--- config.mk ---
export PLATFORM = asap7
export DESIGN_NAME = dfd_xtrigger_pulse_shaper
export DESIGN_NICKNAME = d
export VERILOG_FILES = /design/src/rtl/dfd_cla_pkg.sv /design/src/rtl/dfd_xtrigger_pulse_shaper_ch.sv /design/src/rtl/dfd_xtrigger_pulse_shaper.sv
export SDC_FILE = /design/constraint.sdc
export NUM_CORES = 1
export LEC_CHECK = 0
export BUFFER_PORTS_ARGS = -buffer_cell BUFx2_ASAP7_75t_R
export CORE_UTILIZATION = 59
export CORNER = WC
export CTS_BUF_LIST = BUFx2_ASAP7_75t_R
export CTS_CLUSTER_DIAMETER = 5
export CTS_CLUSTER_SIZE = 20
export DETAILED_ROUTE_END_ITERATION = 8
export PLACE_DENSITY = 0.85
export SYNTH_ARGS = -nofsm -noshare
export SYNTH_HDL_FRONTEND = slang
export SYNTH_SLANG_ARGS = --single-unit
--- constraint.sdc ---
# times in ps, capacitances in fF
create_clock -name clock -period 672 [get_ports clock]
set_input_delay 134.4 -clock clock [delete_from_list [all_inputs] [get_ports clock]]
set_output_delay 134.4 -clock clock [all_outputs]
set_load 5 [all_outputs]
--- src/rtl/dfd_cla_pkg.sv ---
// Shared types and default widths for the CLA cross-trigger path.
package dfd_cla_pkg;

  localparam int DEF_CNT_W  = 8;
  localparam int DEF_DROP_W = 8;

  typedef enum logic [1:0] {
    DISABLED = 2'd0,
    RESTART  = 2'd1,
    IGNORE   = 2'd2,
    ONESHOT  = 2'd3
  } xtrig_mode_e;

  typedef enum logic [1:0] {
    IDLE    = 2'd0,
    ACTIVE  = 2'd1,
    HOLDOFF = 2'd2
  } xtrig_shp_state_e;

endpackage

--- src/rtl/dfd_xtrigger_pulse_shaper_ch.sv ---
// One cross-trigger channel: edge detect, stretch/holdoff FSM, drop counter and output mux.
// The FSM state is exported so the parent can derive busy and checkers can bind to it.
module dfd_xtrigger_pulse_shaper_ch
  import dfd_cla_pkg::*;
#(
  parameter int CNT_W  = DEF_CNT_W,
  parameter int DROP_W = DEF_DROP_W
) (
  input  logic              clock,
  input  logic              reset_n,
  input  logic              xtrigger_in,
  input  xtrig_mode_e       cfg_mode,
  input  logic [CNT_W-1:0]  cfg_stretch,
  input  logic [CNT_W-1:0]  cfg_holdoff,
  input  logic              sw_clear,
  output logic              xtrigger_out,
  output xtrig_shp_state_e  state,
  output logic [DROP_W-1:0] drop_cnt
);

  xtrig_shp_state_e  state_nx;
  logic [CNT_W-1:0]  cnt, cnt_nx;
  logic [DROP_W-1:0] drop_nx;
  logic              in_d1;
  logic              active;
  logic              posedge_in;
  logic              drop_inc;
  logic              shaped;

  assign posedge_in = xtrigger_in & ~in_d1;

  always_ff @(posedge clock or negedge reset_n) begin
    if (!reset_n) begin
      state    <= IDLE;
      cnt      <= '0;
      in_d1    <= 1'b0;
      active   <= 1'b0;
      drop_cnt <= '0;
    end else begin
      state    <= state_nx;
      cnt      <= cnt_nx;
      in_d1    <= xtrigger_in;
      active   <= (state_nx == ACTIVE);
      drop_cnt <= drop_nx;
    end
  end

  // sw_clear outranks a disable, which outranks normal sequencing.
  always_comb begin
    state_nx = state;
    cnt_nx   = cnt;
    drop_inc = 1'b0;
    if (sw_clear || (cfg_mode == DISABLED)) begin
      state_nx = IDLE;
      cnt_nx   = '0;
    end else begin
      case (state)
        IDLE: begin
          if (posedge_in) begin
            state_nx = ACTIVE;
            cnt_nx   = CNT_W'(1);
          end
        end
        ACTIVE: begin
          if (posedge_in && (cfg_mode != IGNORE)) begin
            cnt_nx = CNT_W'(1);
          end else begin
            drop_inc = posedge_in;
            // Zero stretch is sticky: the window never closes on its own.
            if (cfg_stretch != '0) begin
              if (cnt >= cfg_stretch) begin
                if (cfg_holdoff != '0) begin
                  state_nx = HOLDOFF;
                  cnt_nx   = CNT_W'(1);
                end else begin
                  state_nx = IDLE;
                  cnt_nx   = '0;
                end
              end else begin
                cnt_nx = cnt + CNT_W'(1);
              end
            end
          end
        end
        HOLDOFF: begin
          drop_inc = posedge_in;
          if (cnt >= cfg_holdoff) begin
            state_nx = IDLE;
            cnt_nx   = '0;
          end else begin
            cnt_nx = cnt + CNT_W'(1);
          end
        end
        default: begin
          state_nx = IDLE;
          cnt_nx   = '0;
        end
      endcase
    end
  end

  always_comb begin
    drop_nx = drop_cnt;
    if (sw_clear) begin
      drop_nx = '0;
    end else if (drop_inc && (drop_cnt != {DROP_W{1'b1}})) begin
      drop_nx = drop_cnt + DROP_W'(1);
    end
  end

  always_comb begin
    shaped = 1'b0;
    case (cfg_mode)
      DISABLED: shaped = xtrigger_in;
      RESTART:  shaped = xtrigger_in | active;
      IGNORE:   shaped = xtrigger_in | active;
      ONESHOT:  shaped = active;
      default:  shaped = 1'b0;
    endcase
  end

  // Pass-through is combinational, so the output is forced low while reset is held.
  assign xtrigger_out = shaped & reset_n;

endmodule

--- src/rtl/dfd_xtrigger_pulse_shaper.sv ---
// NUM_CH independent cross-trigger pulse shapers between CLA xtrigger sources and the output pins.
module dfd_xtrigger_pulse_shaper
  import dfd_cla_pkg::*;
#(
  parameter int NUM_CH = 4,
  parameter int CNT_W  = DEF_CNT_W,
  parameter int DROP_W = DEF_DROP_W
) (
  input  logic                     clock,
  input  logic                     reset_n,
  input  logic [NUM_CH-1:0]        xtrigger_in,
  input  logic [NUM_CH*2-1:0]      cfg_mode,
  input  logic [NUM_CH*CNT_W-1:0]  cfg_stretch,
  input  logic [NUM_CH*CNT_W-1:0]  cfg_holdoff,
  input  logic [NUM_CH-1:0]        sw_clear,
  output logic [NUM_CH-1:0]        xtrigger_out,
  output logic [NUM_CH-1:0]        xtrigger_busy,
  output logic [NUM_CH*DROP_W-1:0] drop_cnt
);

  xtrig_shp_state_e ch_state [NUM_CH];

  for (genvar i = 0; i < NUM_CH; i++) begin : g_ch
    dfd_xtrigger_pulse_shaper_ch #(
      .CNT_W  (CNT_W),
      .DROP_W (DROP_W)
    ) u_ch (
      .clock        (clock),
      .reset_n      (reset_n),
      .xtrigger_in  (xtrigger_in[i]),
      .cfg_mode     (xtrig_mode_e'(cfg_mode[2*i +: 2])),
      .cfg_stretch  (cfg_stretch[CNT_W*i +: CNT_W]),
      .cfg_holdoff  (cfg_holdoff[CNT_W*i +: CNT_W]),
      .sw_clear     (sw_clear[i]),
      .xtrigger_out (xtrigger_out[i]),
      .state        (ch_state[i]),
      .drop_cnt     (drop_cnt[DROP_W*i +: DROP_W])
    );

    assign xtrigger_busy[i] = (ch_state[i] != IDLE);
  end

endmodule

==> results of run 1 <==
-- report_power, final --
part | switching [uW] | total (uW) | internal (uW) | leakage (uW)
Combinational | 22.2 | 41.4 | 18.2 | 0.942
Sequential | 2.04 | 62.1 | 59.9 | 0.140
Clock | 38.1 | 53.4 | 15.2 | 0.0172
Total | 62.4 | 157 | 93.4 | 1.10
-- cell usage after synthesis, drive strengths merged (2+ instances only) --
cell type and number:
OR2 28, XNOR2 33, AOI221 4, AND2 39, AND4 10, AOI21 7
AO222 2, NAND2 30, DFFASRHQN 76, OA31 4, OR5 10, MAJ 9
NOR2 29, OA221 2, AO32 7, OA22 14, OR4 24, OR3 25
INV 72, OA211 35, BUF 38, OAI22 3, XOR2 6, AO22 10
AO221 8, OA222 3, AO21 33, OAI21 17, NOR3 6, AND3 29
AND5 3, OA21 38
-- flip-flops by register name, summed over array words and instances, names as in the netlist --
register / cells
g_ch.u_ch.in_d1: 4
g_ch.u_ch.drop_cnt: 32
g_ch.u_ch.active: 1
g_ch.u_ch.state: 7
g_ch.u_ch.cnt: 32
-- cell usage in the layout, fill, tap and decap left out, drive strengths merged, types with 7 or more instances in the layout --
master       n
AND3        29
AO221        8
AND2        39
AO22        10
INV         78
OR2         28
OR5         10
TIEHI       76
OR4         24
NOR2        29
OA22        14
AO32         7
XNOR2       33
OA21        38
OR3         25
OA211       35
AO21        33
MAJ          9
AND4        10
DFFASRHQN   76
OAI21       17
BUF        133
AOI21        7
NAND2       30
-- metrics by stage --
stage,utilization (%),setup WS (ps)
after floorplan,-,138
after global placement,68.8,114
after detailed placement,68.8,106
after CTS,69.6,117
after global routing,69.6,97.9
final,69.6,122
-- final cells by class --
class,count,area share (%)
multi-input cells,472,52.2
tie cells,76,3.31
well taps,88,2.55
repair buffers,123,8.94
clock buffers,10,0.725
clock inverters,6,0.493
flip-flops and latches,76,28.7
inverters,72,3.13
-- worst min-delay path by stage --
| stage | cells after the start | slack, ps | to |
|---|---|---|---|
| 2_1_floorplan | 1 | 80 | g_ch[2].u_ch.drop_cnt[7]$_DFFE_PN0P_ |
| 3_3_place_gp | 1 | 84 | g_ch[2].u_ch.drop_cnt[7]$_DFFE_PN0P_ |
| 3_5_place_dp | 1 | 86 | g_ch[2].u_ch.drop_cnt[7]$_DFFE_PN0P_ |
| 4_1_cts | 1 | 22 | g_ch[3].u_ch.in_d1$_DFF_PN0_ |
| 5_1_grt | 1 | 13 | g_ch[3].u_ch.in_d1$_DFF_PN0_ |
| 6_report | 1 | 28 | g_ch[3].u_ch.in_d1$_DFF_PN0_ |
-- critical path, stage by stage, from the launching register on --
cell	delay [ps]
DFFASRHQNx1	126
INVx1	50
AO21x1	41
OA211x2	52
BUFx2	45
-- kinds of logic after synthesis --
group                      count (synthesis)
AOI/OAI and AO/OA                        190
adders and majority gates                  9
xor gates and xnor gates                  39
buffers and inverters                    110
and+or+nand+nor                          234
DFF                                       76
other                                      1
-- layer usage --
| metal | GRT usage (%) | up-vias | share of wire (%) |
|---|---|---|---|
| M1 | - | 2620 | - |
| M2 | 24.5 | 3829 | 35 |
| M3 | 22.7 | 436 | 50 |
| M4 | 3.99 | 72 | 12 |
| M5 | 3.68 | 0 | 3.7 |
| M6 | 0 | 0 | 0 |
| M7 | 0 | - | 0 |
==> summary.md, run 1 <==
| Metric | Value |
|---|---|
| Reg clk slew, reported paths | 61 ps |
| Top-Level Pins | 122 |
| TritonCTS clock tree | built |
| Worst Reg-to-Reg Cells | 6 |
| Slew @ Worst Pin | 221 ps |
| # nets final | 912 |
| Antenna cell count | 0 |
| Peak supply drop | 631 uV |
| Final Cell Area | 101 um^2 |
| Top-area cell type share of the netlist area | 32.8% |
| Clock sink count | 76 |
| First-pass iteration count of the detailed router | 4 |
| Synth-to-Final Area Change | 14.5% |
| Post-route ant nets | 0 |
| CTS Buf Count | 9 |
| Max Slew Vio Count | 0 |
| Total gr overflow | 0 |
| Fillers | 763 |
| RSZ-0062 raised after global routing | no |
| M3 WL | 901 um |
| Setup Buffers After CTS | 0 |
| Clock latency on the worst-skew pair | 104 ps |
| Hold_buf cts | 0 |
| Final WL | 1810 um |
| Gr usage total | 11.2% |
| Largest family of logic cells by synthesized area | compound AO/OA/AOI/OAI gates |
| Die area | 202 um^2 |
| Status | completed |
| FF-to-FF End | g_ch[3].u_ch.cnt[4]$_DFFE_PN0P_ |
| Non-Filler Instances | 923 |
| Simple-Gate Fraction of Synth Area | 24.9% |
| Sequential element share of the synthesized area | 32.8% |
| Total number of vias | 6957 |
| FP Rows | 44 |
| Final setup viols | 0 |
| Total power divided by cell area | 1560 mW/mm^2 |
| Post-synthesis compound-gate area fraction | 26.3% |
| Crit path launch type | flip-flop |
| Worst setup path category | reg2out |
| Hold crit path type | in2reg |
| Critical path endpoint | xtrigger_out[1] |
| Die Width | 14.2 um |
| Max Cap Violations | 0 |
| Synth warn | 1 |
| Post-DP Area | 99.3 um^2 |
| CP Capture Type | primary output |
| Overall Power | 157 uW |
| First-pass GRT wire length | 2960 um |
| Clock Path Buffers | 2 |
| Final hold violations | 0 |
| M2 WL | 628 um |
| Syn avg cell area | 0.133 um^2 |
| Relative slew slack | 31.0% |
| Final Wtd Congestion | 0.597 |
| Crit path time final | 550 ps |
| DIE HEIGHT | 14.2 um |
| Synthesized-area fraction occupied by adder cells | 1.35% |
| WL per Instance | 1.97 um |
| Core region area | 144 um^2 |
| Synth Instances | 659 |
| Reg2reg setup slack | 152 ps |
| Worst-path fanout max | 6 |
| Post-synth ARST share | 100% |
| Post-DP HPWL | 1460 um |
| Hold wc startpoint | xtrigger_in[3] |
| Cts repair resizes | 0 |
| Synthesized flop and latch total | 76 |
| Placed Cells incl. Taps | 907 |
| Yosys top cell by area | DFFASRHQNx1 |
| Detailed-route vias per instance | 7.54 |
| Netlist area before placement | 87.8 um^2 |
| Top FF cell, synth | DFFASRHQNx1 |
| Share of post-route cells with drive strength above 1 | 41.8% |
| Footprint of the multi-input gates | 52.5 um^2 |
| Initial drt markers | 215 |
| Initial Util | 60.8% |
| Fin Setup TNS | 0 ps |
| Worst path required time | 538 ps |
| IO Port Bufs | 121 |
| Largest net degree at the start of global routing | 34 |
| H-Tree Level Count | 3 |
| Number of global-route vias before repair | 6616 |
| Synth cell types | 41 |
| Reg area | 28.8 um^2 |
| Wire length on M4 | 215 um |
| P_leak | 1.10 uW |
| Reg-to-Reg Start | g_ch[3].u_ch.cnt[0]$_DFFE_PN0P_ |
| CP arrival | 416 ps |
| XOR/XNOR share of the synthesized area | 7.21% |
| Hold Slack | 28.4 ps |
| Clk root buf | BUFx2 |
| Worst Skew | 11.8 ps |
| Fmax | 1.82 GHz |
| Synth top area cells | DFFASRHQNx1 33%, XNOR2x2 5.1%, OA211x2 4.6% |
| Drt drc | 0 |
| Launch point of the worst path | g_ch[1].u_ch.state[0]$_DFF_PN0_ |
| Crit share post-route | 81.8% |
Power figures use the tool's default switching activity.
==> run 2, diff against run 1 <==
==> constraint.sdc (replaced) <==
# times in ps, capacitances in fF
create_clock -name clock -period 520 [get_ports clock]
set_input_delay 104 -clock clock [delete_from_list [all_inputs] [get_ports clock]]
set_output_delay 104 -clock clock [all_outputs]
set_load 5 [all_outputs]
==> run 2 against run 1 <==
- count of clock-buffer cells in the layout unchanged
- register-to-register slack got worse by 120 ps
- clock skew decreased by 1.5 ps
- via count up 2.0%
- sequential cell count stayed put
- global-route usage increased by 0.27 points
- critical path type unchanged
==> summary.md, run 2 (synthesized netlist as in run 1, its figures left out) <==
| Metric | Value |
|---|---|
| Status | completed (unchanged) |
| Top Registers | g_ch.u_ch.cnt x32, g_ch.u_ch.drop_cnt x32, g_ch.u_ch.state x7 (unchanged) |
| Crit path launch type | flip-flop (unchanged) |
| H-Tree Level Count | 3 (unchanged) |
| Clk root buf | BUFx2 (unchanged) |
| Drt drc | 0 (unchanged) |
| DIE HEIGHT | 14.2 um (unchanged) |
| RSZ-0062 raised after global routing | no (unchanged) |
| # nets final | 945 (was 912) |
| Post-DP HPWL | 1490 um (was 1460 um) |
| Setup slack after layout | 20.5 ps (was 122 ps) |
| Number of global-route vias before repair | 6668 (was 6616) |
| Crit path time final | 499 ps |
| Top-Level Pins | 122 (unchanged) |
| Reg clk slew, reported paths | 62 ps (was 61 ps) |
| CP max-delay cell | DFFASRHQNx1 (unchanged) |
| Worst Skew | 10.4 ps (was 11.8 ps) |
| Total number of vias | 7093 (was 6957) |
| GR Util M4 | 3.89% (was 3.99%) |
| Gr usage total | 11.5% (was 11.2%) |
| TritonCTS clock tree | built (unchanged) |
| CTS Buf Count | 9 (unchanged) |
| Max Slew Vio Count | 0 (unchanged) |
| Die Width | 14.2 um (unchanged) |
| Total power divided by cell area | 1990 mW/mm^2 (was 1560 mW/mm^2) |
| WL per Instance | 1.94 um (was 1.97 um) |
| Final WL | 1850 um (was 1810 um) |
| IO Port Bufs | 121 (unchanged) |
| Worst path cell trace | INVx1, OA211x2, BUFx2 (was INVx1, AO21x1, OA211x2, BUFx2) |
| Most common cell after layout, fill and taps aside | BUFx2 (unchanged) |
| Grt peak-use layer | M2 (unchanged) |
| FP Rows | 44 (unchanged) |
| Peak supply drop | 1040 uV (was 631 uV) |
| Reg area | 28.8 um^2 (unchanged) |
| Overall Power | 205 uW (was 157 uW) |
| Final setup viols | 0 (unchanged) |
| Relative slew slack | 34.9% (was 31.0%) |
| P_leak | 1.14 uW (was 1.10 uW) |
| Hold path depth | 2 (was 1) |
| Share of post-route cells with drive strength above 1 | 44.1% (was 41.8%) |
| Util after Layout | 71.3% (was 69.6%) |
| Worst setup path category | reg2out (unchanged) |
| Largest net degree at the start of global routing | 31 (was 34) |
| Routing usage on M2 | 25.8% (was 24.5%) |
| Core region area | 144 um^2 (unchanged) |
| First-pass iteration count of the detailed router | 4 (unchanged) |
| Fillers | 733 (was 763) |
| Clock latency on the worst-skew pair | 102 ps (was 104 ps) |
| Clock sink count | 76 (unchanged) |
| Slew @ Worst Pin | 208 ps (was 221 ps) |
| Worst path required time | 416 ps (was 538 ps) |
| CP Capture Type | primary output (unchanged) |
| Hold crit path type | in2reg (unchanged) |
| Worst Reg-to-Reg Cells | 6 (unchanged) |
| Worst path max stage delay | 142 ps (was 126 ps) |
| Antenna cell count | 0 (unchanged) |
| Initial Util | 60.8% (unchanged) |
| Worst-path fanout max | 7 (was 6) |
| Max Cap Violations | 0 (unchanged) |
| Synth-to-Final Area Change | 17.2% (was 14.5%) |
| Initial drt markers | 204 (was 215) |
| Clock Path Buffers | 2 (unchanged) |
| Final Wtd Congestion | 0.602 (was 0.597) |
| Total gr overflow | 0 (unchanged) |
| Most frequent cells in the layout | 165 x BUFx2, 76 x DFFASRHQNx1, 76 x TIEHIx1, 71 x INVx1, 39 x AND2x2 (was 132 x BUFx2, 76 x DFFASRHQNx1, 76 x TIEHIx1, 72 x INVx1, 39 x AND2x2) |
| Fmax | 2.00 GHz |
| Fin Setup TNS | 0 ps (unchanged) |
| Crit share post-route | 96.1% |
| M3 Use GR | 22.8% (was 22.7%) |
| Detailed-route vias per instance | 7.42 (was 7.54) |
| Post-route ant nets | 0 (unchanged) |
| Footprint of the multi-input gates | 52.5 um^2 (unchanged) |
| CP arrival | 395 ps (was 416 ps) |
| Die area | 202 um^2 (unchanged) |
| First-pass GRT wire length | 3030 um (was 2960 um) |
| Dpl ws | -1.70 ps (was 106 ps) |
| Final hold violations | 0 (unchanged) |
[run 2: changes by cell type in the layout (fill, tap and decap cells not counted)]
cell / before / now
BUFx2: 132 / 165
INVx1: 72 / 71
INVx3: 1 / 4
INVx4: 3 / 1
[run 2: final timing paths]
path | startpoint | endpoint | slack (ps)
setup reg to reg | g_ch[3].u_ch.cnt[7]$_DFFE_PN0P_ | g_ch[3].u_ch.cnt[5]$_DFFE_PN0P_ | 33
hold / removal | sw_clear[3] | g_ch[3].u_ch.drop_cnt[1]$_DFFE_PN0P_ | 12
min in group asynchronous | reset_n | g_ch[0].u_ch.in_d1$_DFF_PN0_ | 17
hold reg to reg | g_ch[2].u_ch.drop_cnt[7]$_DFFE_PN0P_ | g_ch[2].u_ch.drop_cnt[7]$_DFFE_PN0P_ | 82
max in group asynchronous | reset_n | g_ch[3].u_ch.cnt[6]$_DFFE_PN0P_ | 331
setup / recovery | g_ch[0].u_ch.state[0]$_DFF_PN0_ | xtrigger_out[0] | 21
[run 2: final cells by class]
type | count | share of cell area (%)
clock buffers | 10 | 0.708
clock inverters | 6 | 0.467
inverters | 72 | 3.07
multi-input cells | 472 | 51.0
flip-flops and latches | 76 | 28.0
well taps | 88 | 2.49
tie cells | 76 | 3.23
repair buffers | 156 | 11.1
[run 2: where the power goes]
group,total (uW),internal (uW),switching [uW]
registers,79.2,77.4,1.66
clock network,69.7,19.7,50.0
logic,56.3,25.0,30.3
[run 2: worst max-delay path, delay by kind of cell, from the launching register on]
family / cells / cell delay [ps]
AOI/OAI and AO/OA: 1 / 53
buffers and inverters: 2 / 99
DFF: 1 / 142
[run 2: what timing repair did]
item	CTS	global route
setup endpoints to repair	1	1
setup buffers	1	1
gates resized for setup	0	1
hold buffers	5	1
gates cloned	0	0
endpoints found under the hold margin	15	2
[run 2: layer usage]
layer | wire length [um] | share of wire, %
M7 | 0 | 0
M6 | 0 | 0
M5 | 72 | 3.9
M4 | 217 | 12
M3 | 907 | 49
M2 | 653 | 35
[run 2: stage by stage]
step	instances	hold WS [ps]	instance area, um^2
3_3_place_gp	932	83.7	101
3_5_place_dp	932	84.8	101
4_1_cts	954	7.56	103
6_report	956	11.7	103
5_1_grt	956	0.0606	103
2_1_floorplan	734	75.8	91.1
==> run 3, diff against run 2 <==
--- a/config.mk
+++ b/config.mk
@@ -6,13 +6,13 @@
 export NUM_CORES = 1
 export LEC_CHECK = 0
 export BUFFER_PORTS_ARGS = -buffer_cell BUFx2_ASAP7_75t_R
-export CORE_UTILIZATION = 59
+export CORE_MARGIN = 1
+export CORE_UTILIZATION = 58
 export CORNER = WC
-export CTS_BUF_LIST = BUFx2_ASAP7_75t_R
 export CTS_CLUSTER_DIAMETER = 5
 export CTS_CLUSTER_SIZE = 20
 export DETAILED_ROUTE_END_ITERATION = 8
-export PLACE_DENSITY = 0.85
+export PLACE_DENSITY = 0.83
 export SYNTH_ARGS = -nofsm -noshare
 export SYNTH_HDL_FRONTEND = slang
 export SYNTH_SLANG_ARGS = --single-unit
==> run 3 against run 2 <==
- combinational power is 2% lower
- setup slack better by 4.1 ps
- sequential power is 1% higher
- sequential cell count stayed put
- first-iteration DRC count is 14% higher
- sequential share of layout area is 0.099 points lower
- non-clock buffer count is 5 lower
- critical path depth is 1 higher
- largest cell class unchanged
- count of clock-buffer cells in the layout is 5 higher
==> summary.md, run 3 (synthesized netlist as in run 1, its figures left out) <==
| Metric | Value |
|---|---|
| Clock latency on the worst-skew pair | 92 ps (was 102 ps) |
| Crit path launch type | flip-flop (unchanged) |
| Die area | 205 um^2 (was 202 um^2) |
| H-Tree Level Count | 3 (unchanged) |
| Synth-to-Final Area Change | 17.6% (was 17.2%) |
| Top Registers | g_ch.u_ch.cnt x32, g_ch.u_ch.drop_cnt x32, g_ch.u_ch.state x7 (unchanged) |
| Cts repair resizes | 0 (unchanged) |
| Initial Util | 59.0% (was 60.8%) |
| RSZ-0062 raised after global routing | no (unchanged) |
| Total power divided by cell area | 2230 mW/mm^2 (was 1990 mW/mm^2) |
| Final Cell Area | 103 um^2 (about the same) |
| Crit path time final | 495 ps (was 499 ps) |
| Switch share | 32.4% (was 39.9%) |
| Dpl ws | 5.95 ps (was -1.70 ps) |
| Logic pwr share | 24.0% (was 27.4%) |
| Initial drt markers | 233 (was 204) |
| CP Capture Type | primary output (unchanged) |
| Post-route ant nets | 0 (unchanged) |
| Final Wtd Congestion | 0.616 (was 0.602) |
| Top-Level Pins | 122 (unchanged) |
| Gr usage total | 11.0% (was 11.5%) |
| Setup slack after layout | 24.6 ps (was 20.5 ps) |
| Most frequent cells in the layout | 151 x BUFx2, 76 x DFFASRHQNx1, 76 x TIEHIx1, 72 x INVx1, 39 x AND2x2 (was 165 x BUFx2, 76 x DFFASRHQNx1, 76 x TIEHIx1, 71 x INVx1, 39 x AND2x2) |
| Hold crit path type | in2reg (unchanged) |
| Share of post-route cells with drive strength above 1 | 43.6% (was 44.1%) |
| Reg clk slew, reported paths | 34 ps (was 62 ps) |
| Drt drc | 0 (unchanged) |
| First-pass GRT wire length | 3020 um (was 3030 um) |
| Clk pwr share | 41.2% (was 34.0%) |
| TritonCTS clock tree | built (unchanged) |
| Final hold violations | 0 (unchanged) |
| Antenna cell count | 0 (unchanged) |
| Sw power | 74.5 uW (was 81.9 uW) |
| Number of global-route vias before repair | 6761 (was 6668) |
| Crit share post-route | 95.3% (was 96.1%) |
| Clock sink count | 76 (unchanged) |
| Worst setup path category | reg2out (unchanged) |
| Total gr overflow | 0 (unchanged) |
| Final setup viols | 0 (unchanged) |
| Relative slew slack | 35.1% (was 34.9%) |
| Worst path required time | 416 ps (about the same) |
| WL per Instance | 1.94 um (about the same) |
| Core region area | 149 um^2 (was 144 um^2) |
| Most common cell after layout, fill and taps aside | BUFx2 (unchanged) |
| Total number of vias | 7031 (was 7093) |
| Final WL | 1850 um (about the same) |
| Slew @ Worst Pin | 208 ps (about the same) |
| Max Cap Violations | 0 (unchanged) |
| Worst Skew | 6.71 ps (was 10.4 ps) |
| Die Width | 14.3 um (was 14.2 um) |
| Peak supply drop | 864 uV (was 1040 uV) |
| Worst-path fanout max | 5 (was 7) |
| Fillers | 759 (was 733) |
| Fin Setup TNS | 0 ps (unchanged) |
| # nets final | 940 (was 945) |
| IO Port Bufs | 121 (unchanged) |
| Cell internal pwr | 154 uW (was 122 uW) |
| Clock Path Buffers | 2 (unchanged) |
| FP Rows | 45 (was 44) |
| CTS Buf Count | 9 (unchanged) |
| Status | completed (unchanged) |
| Detailed-route vias per instance | 7.39 (was 7.42) |
| Largest net degree at the start of global routing | 32 (was 31) |
| First-pass iteration count of the detailed router | 4 (unchanged) |
| Post-DP Area | 101 um^2 (about the same) |
| Fmax | 2.02 GHz (was 2.00 GHz) |
| DIE HEIGHT | 14.3 um (was 14.2 um) |
| Seq pwr share | 34.8% (was 38.6%) |
| Post-DP HPWL | 1510 um (was 1490 um) |
| Clk root buf | BUFx4 (was BUFx2) |
| Max Slew Vio Count | 0 (unchanged) |
| CP arrival | 391 ps (was 395 ps) |
| P_leak | 1.15 uW (was 1.14 uW) |
-- run 3: power by group through the flow --
stage	Combinational (uW)	Sequential, uW	Clock (uW)
after detailed placement	54.3	82.3	0
after floorplan	34.6	82.0	0
after global placement	53.5	82.3	0
after CTS	54.5	80.0	96.3
after global routing	58.0	80.0	101
final	55.3	80.0	94.8
-- run 3: layer usage --
| metal | global-route usage, % | wire [um] | share of wire (%) | up-vias |
|---|---|---|---|---|
| M6 | 0 | 0 | 0 | 0 |
| M5 | 4.15 | 84 | 4.5 | 2 |
| M4 | 3.29 | 197 | 11 | 86 |
| M7 | 0 | 0 | 0 | - |
| M1 | - | - | - | 2676 |
| M3 | 22.9 | 942 | 51 | 477 |
| M2 | 23.2 | 626 | 34 | 3790 |
-- run 3: per-stage QoR --
stage          util, %  std cells  hold WS, ps  total power (uW)
2_1_floorplan        -        734         75.8               117
5_1_grt           69.3        952         7.44               239
3_5_place_dp      68.0        935         85.7               137
4_1_cts           69.3        950         3.18               231
6_report          69.3        952         16.0               230
3_3_place_gp      68.0        935         85.0               136
-- run 3: worst paths after layout --
path | endpoint | slack (ps) | startpoint | cells past startpoint
worst min-delay path | g_ch[2].u_ch.in_d1$_DFF_PN0_ | 16 | xtrigger_in[2] | 1
max in group asynchronous | g_ch[3].u_ch.cnt[4]$_DFFE_PN0P_ | 337 | reset_n | 3
min in group asynchronous | g_ch[0].u_ch.drop_cnt[2]$_DFFE_PN0P_ | 28 | reset_n | 2
worst max register to register | g_ch[3].u_ch.cnt[5]$_DFFE_PN0P_ | 32 | g_ch[3].u_ch.cnt[7]$_DFFE_PN0P_ | 6
worst min register to register | g_ch[2].u_ch.drop_cnt[7]$_DFFE_PN0P_ | 85 | g_ch[2].u_ch.drop_cnt[7]$_DFFE_PN0P_ | 1
worst max-delay path | xtrigger_out[3] | 25 | g_ch[3].u_ch.state[0]$_DFF_PN0_ | 4
-- run 3: area by class of cell --
cell class	instances	area, um^2	area share, %
Clock buffer	15	1.90	1.84
Inverter	72	3.15	3.05
Multi-Input combinational cell	472	52.5	50.8
Sequential cell	76	28.8	27.9
Tap cell	90	2.62	2.54
Tie cell	76	3.32	3.22
Timing Repair Buffer	151	11.0	10.7
-- run 3: critical path, cell delays in order (launching register included) --
cell	delay, ps
DFFASRHQNx1	115
INVx1	45
AO21x1	40
OA211x2	53
BUFx2	44
-- run 3: timing repair --
item                                    in CTS  in global routing
setup buffers                                0                  1
endpoints found under the setup margin       0                  1
hold endpoints to repair                     0                  4
hold buffers                                 0                  1
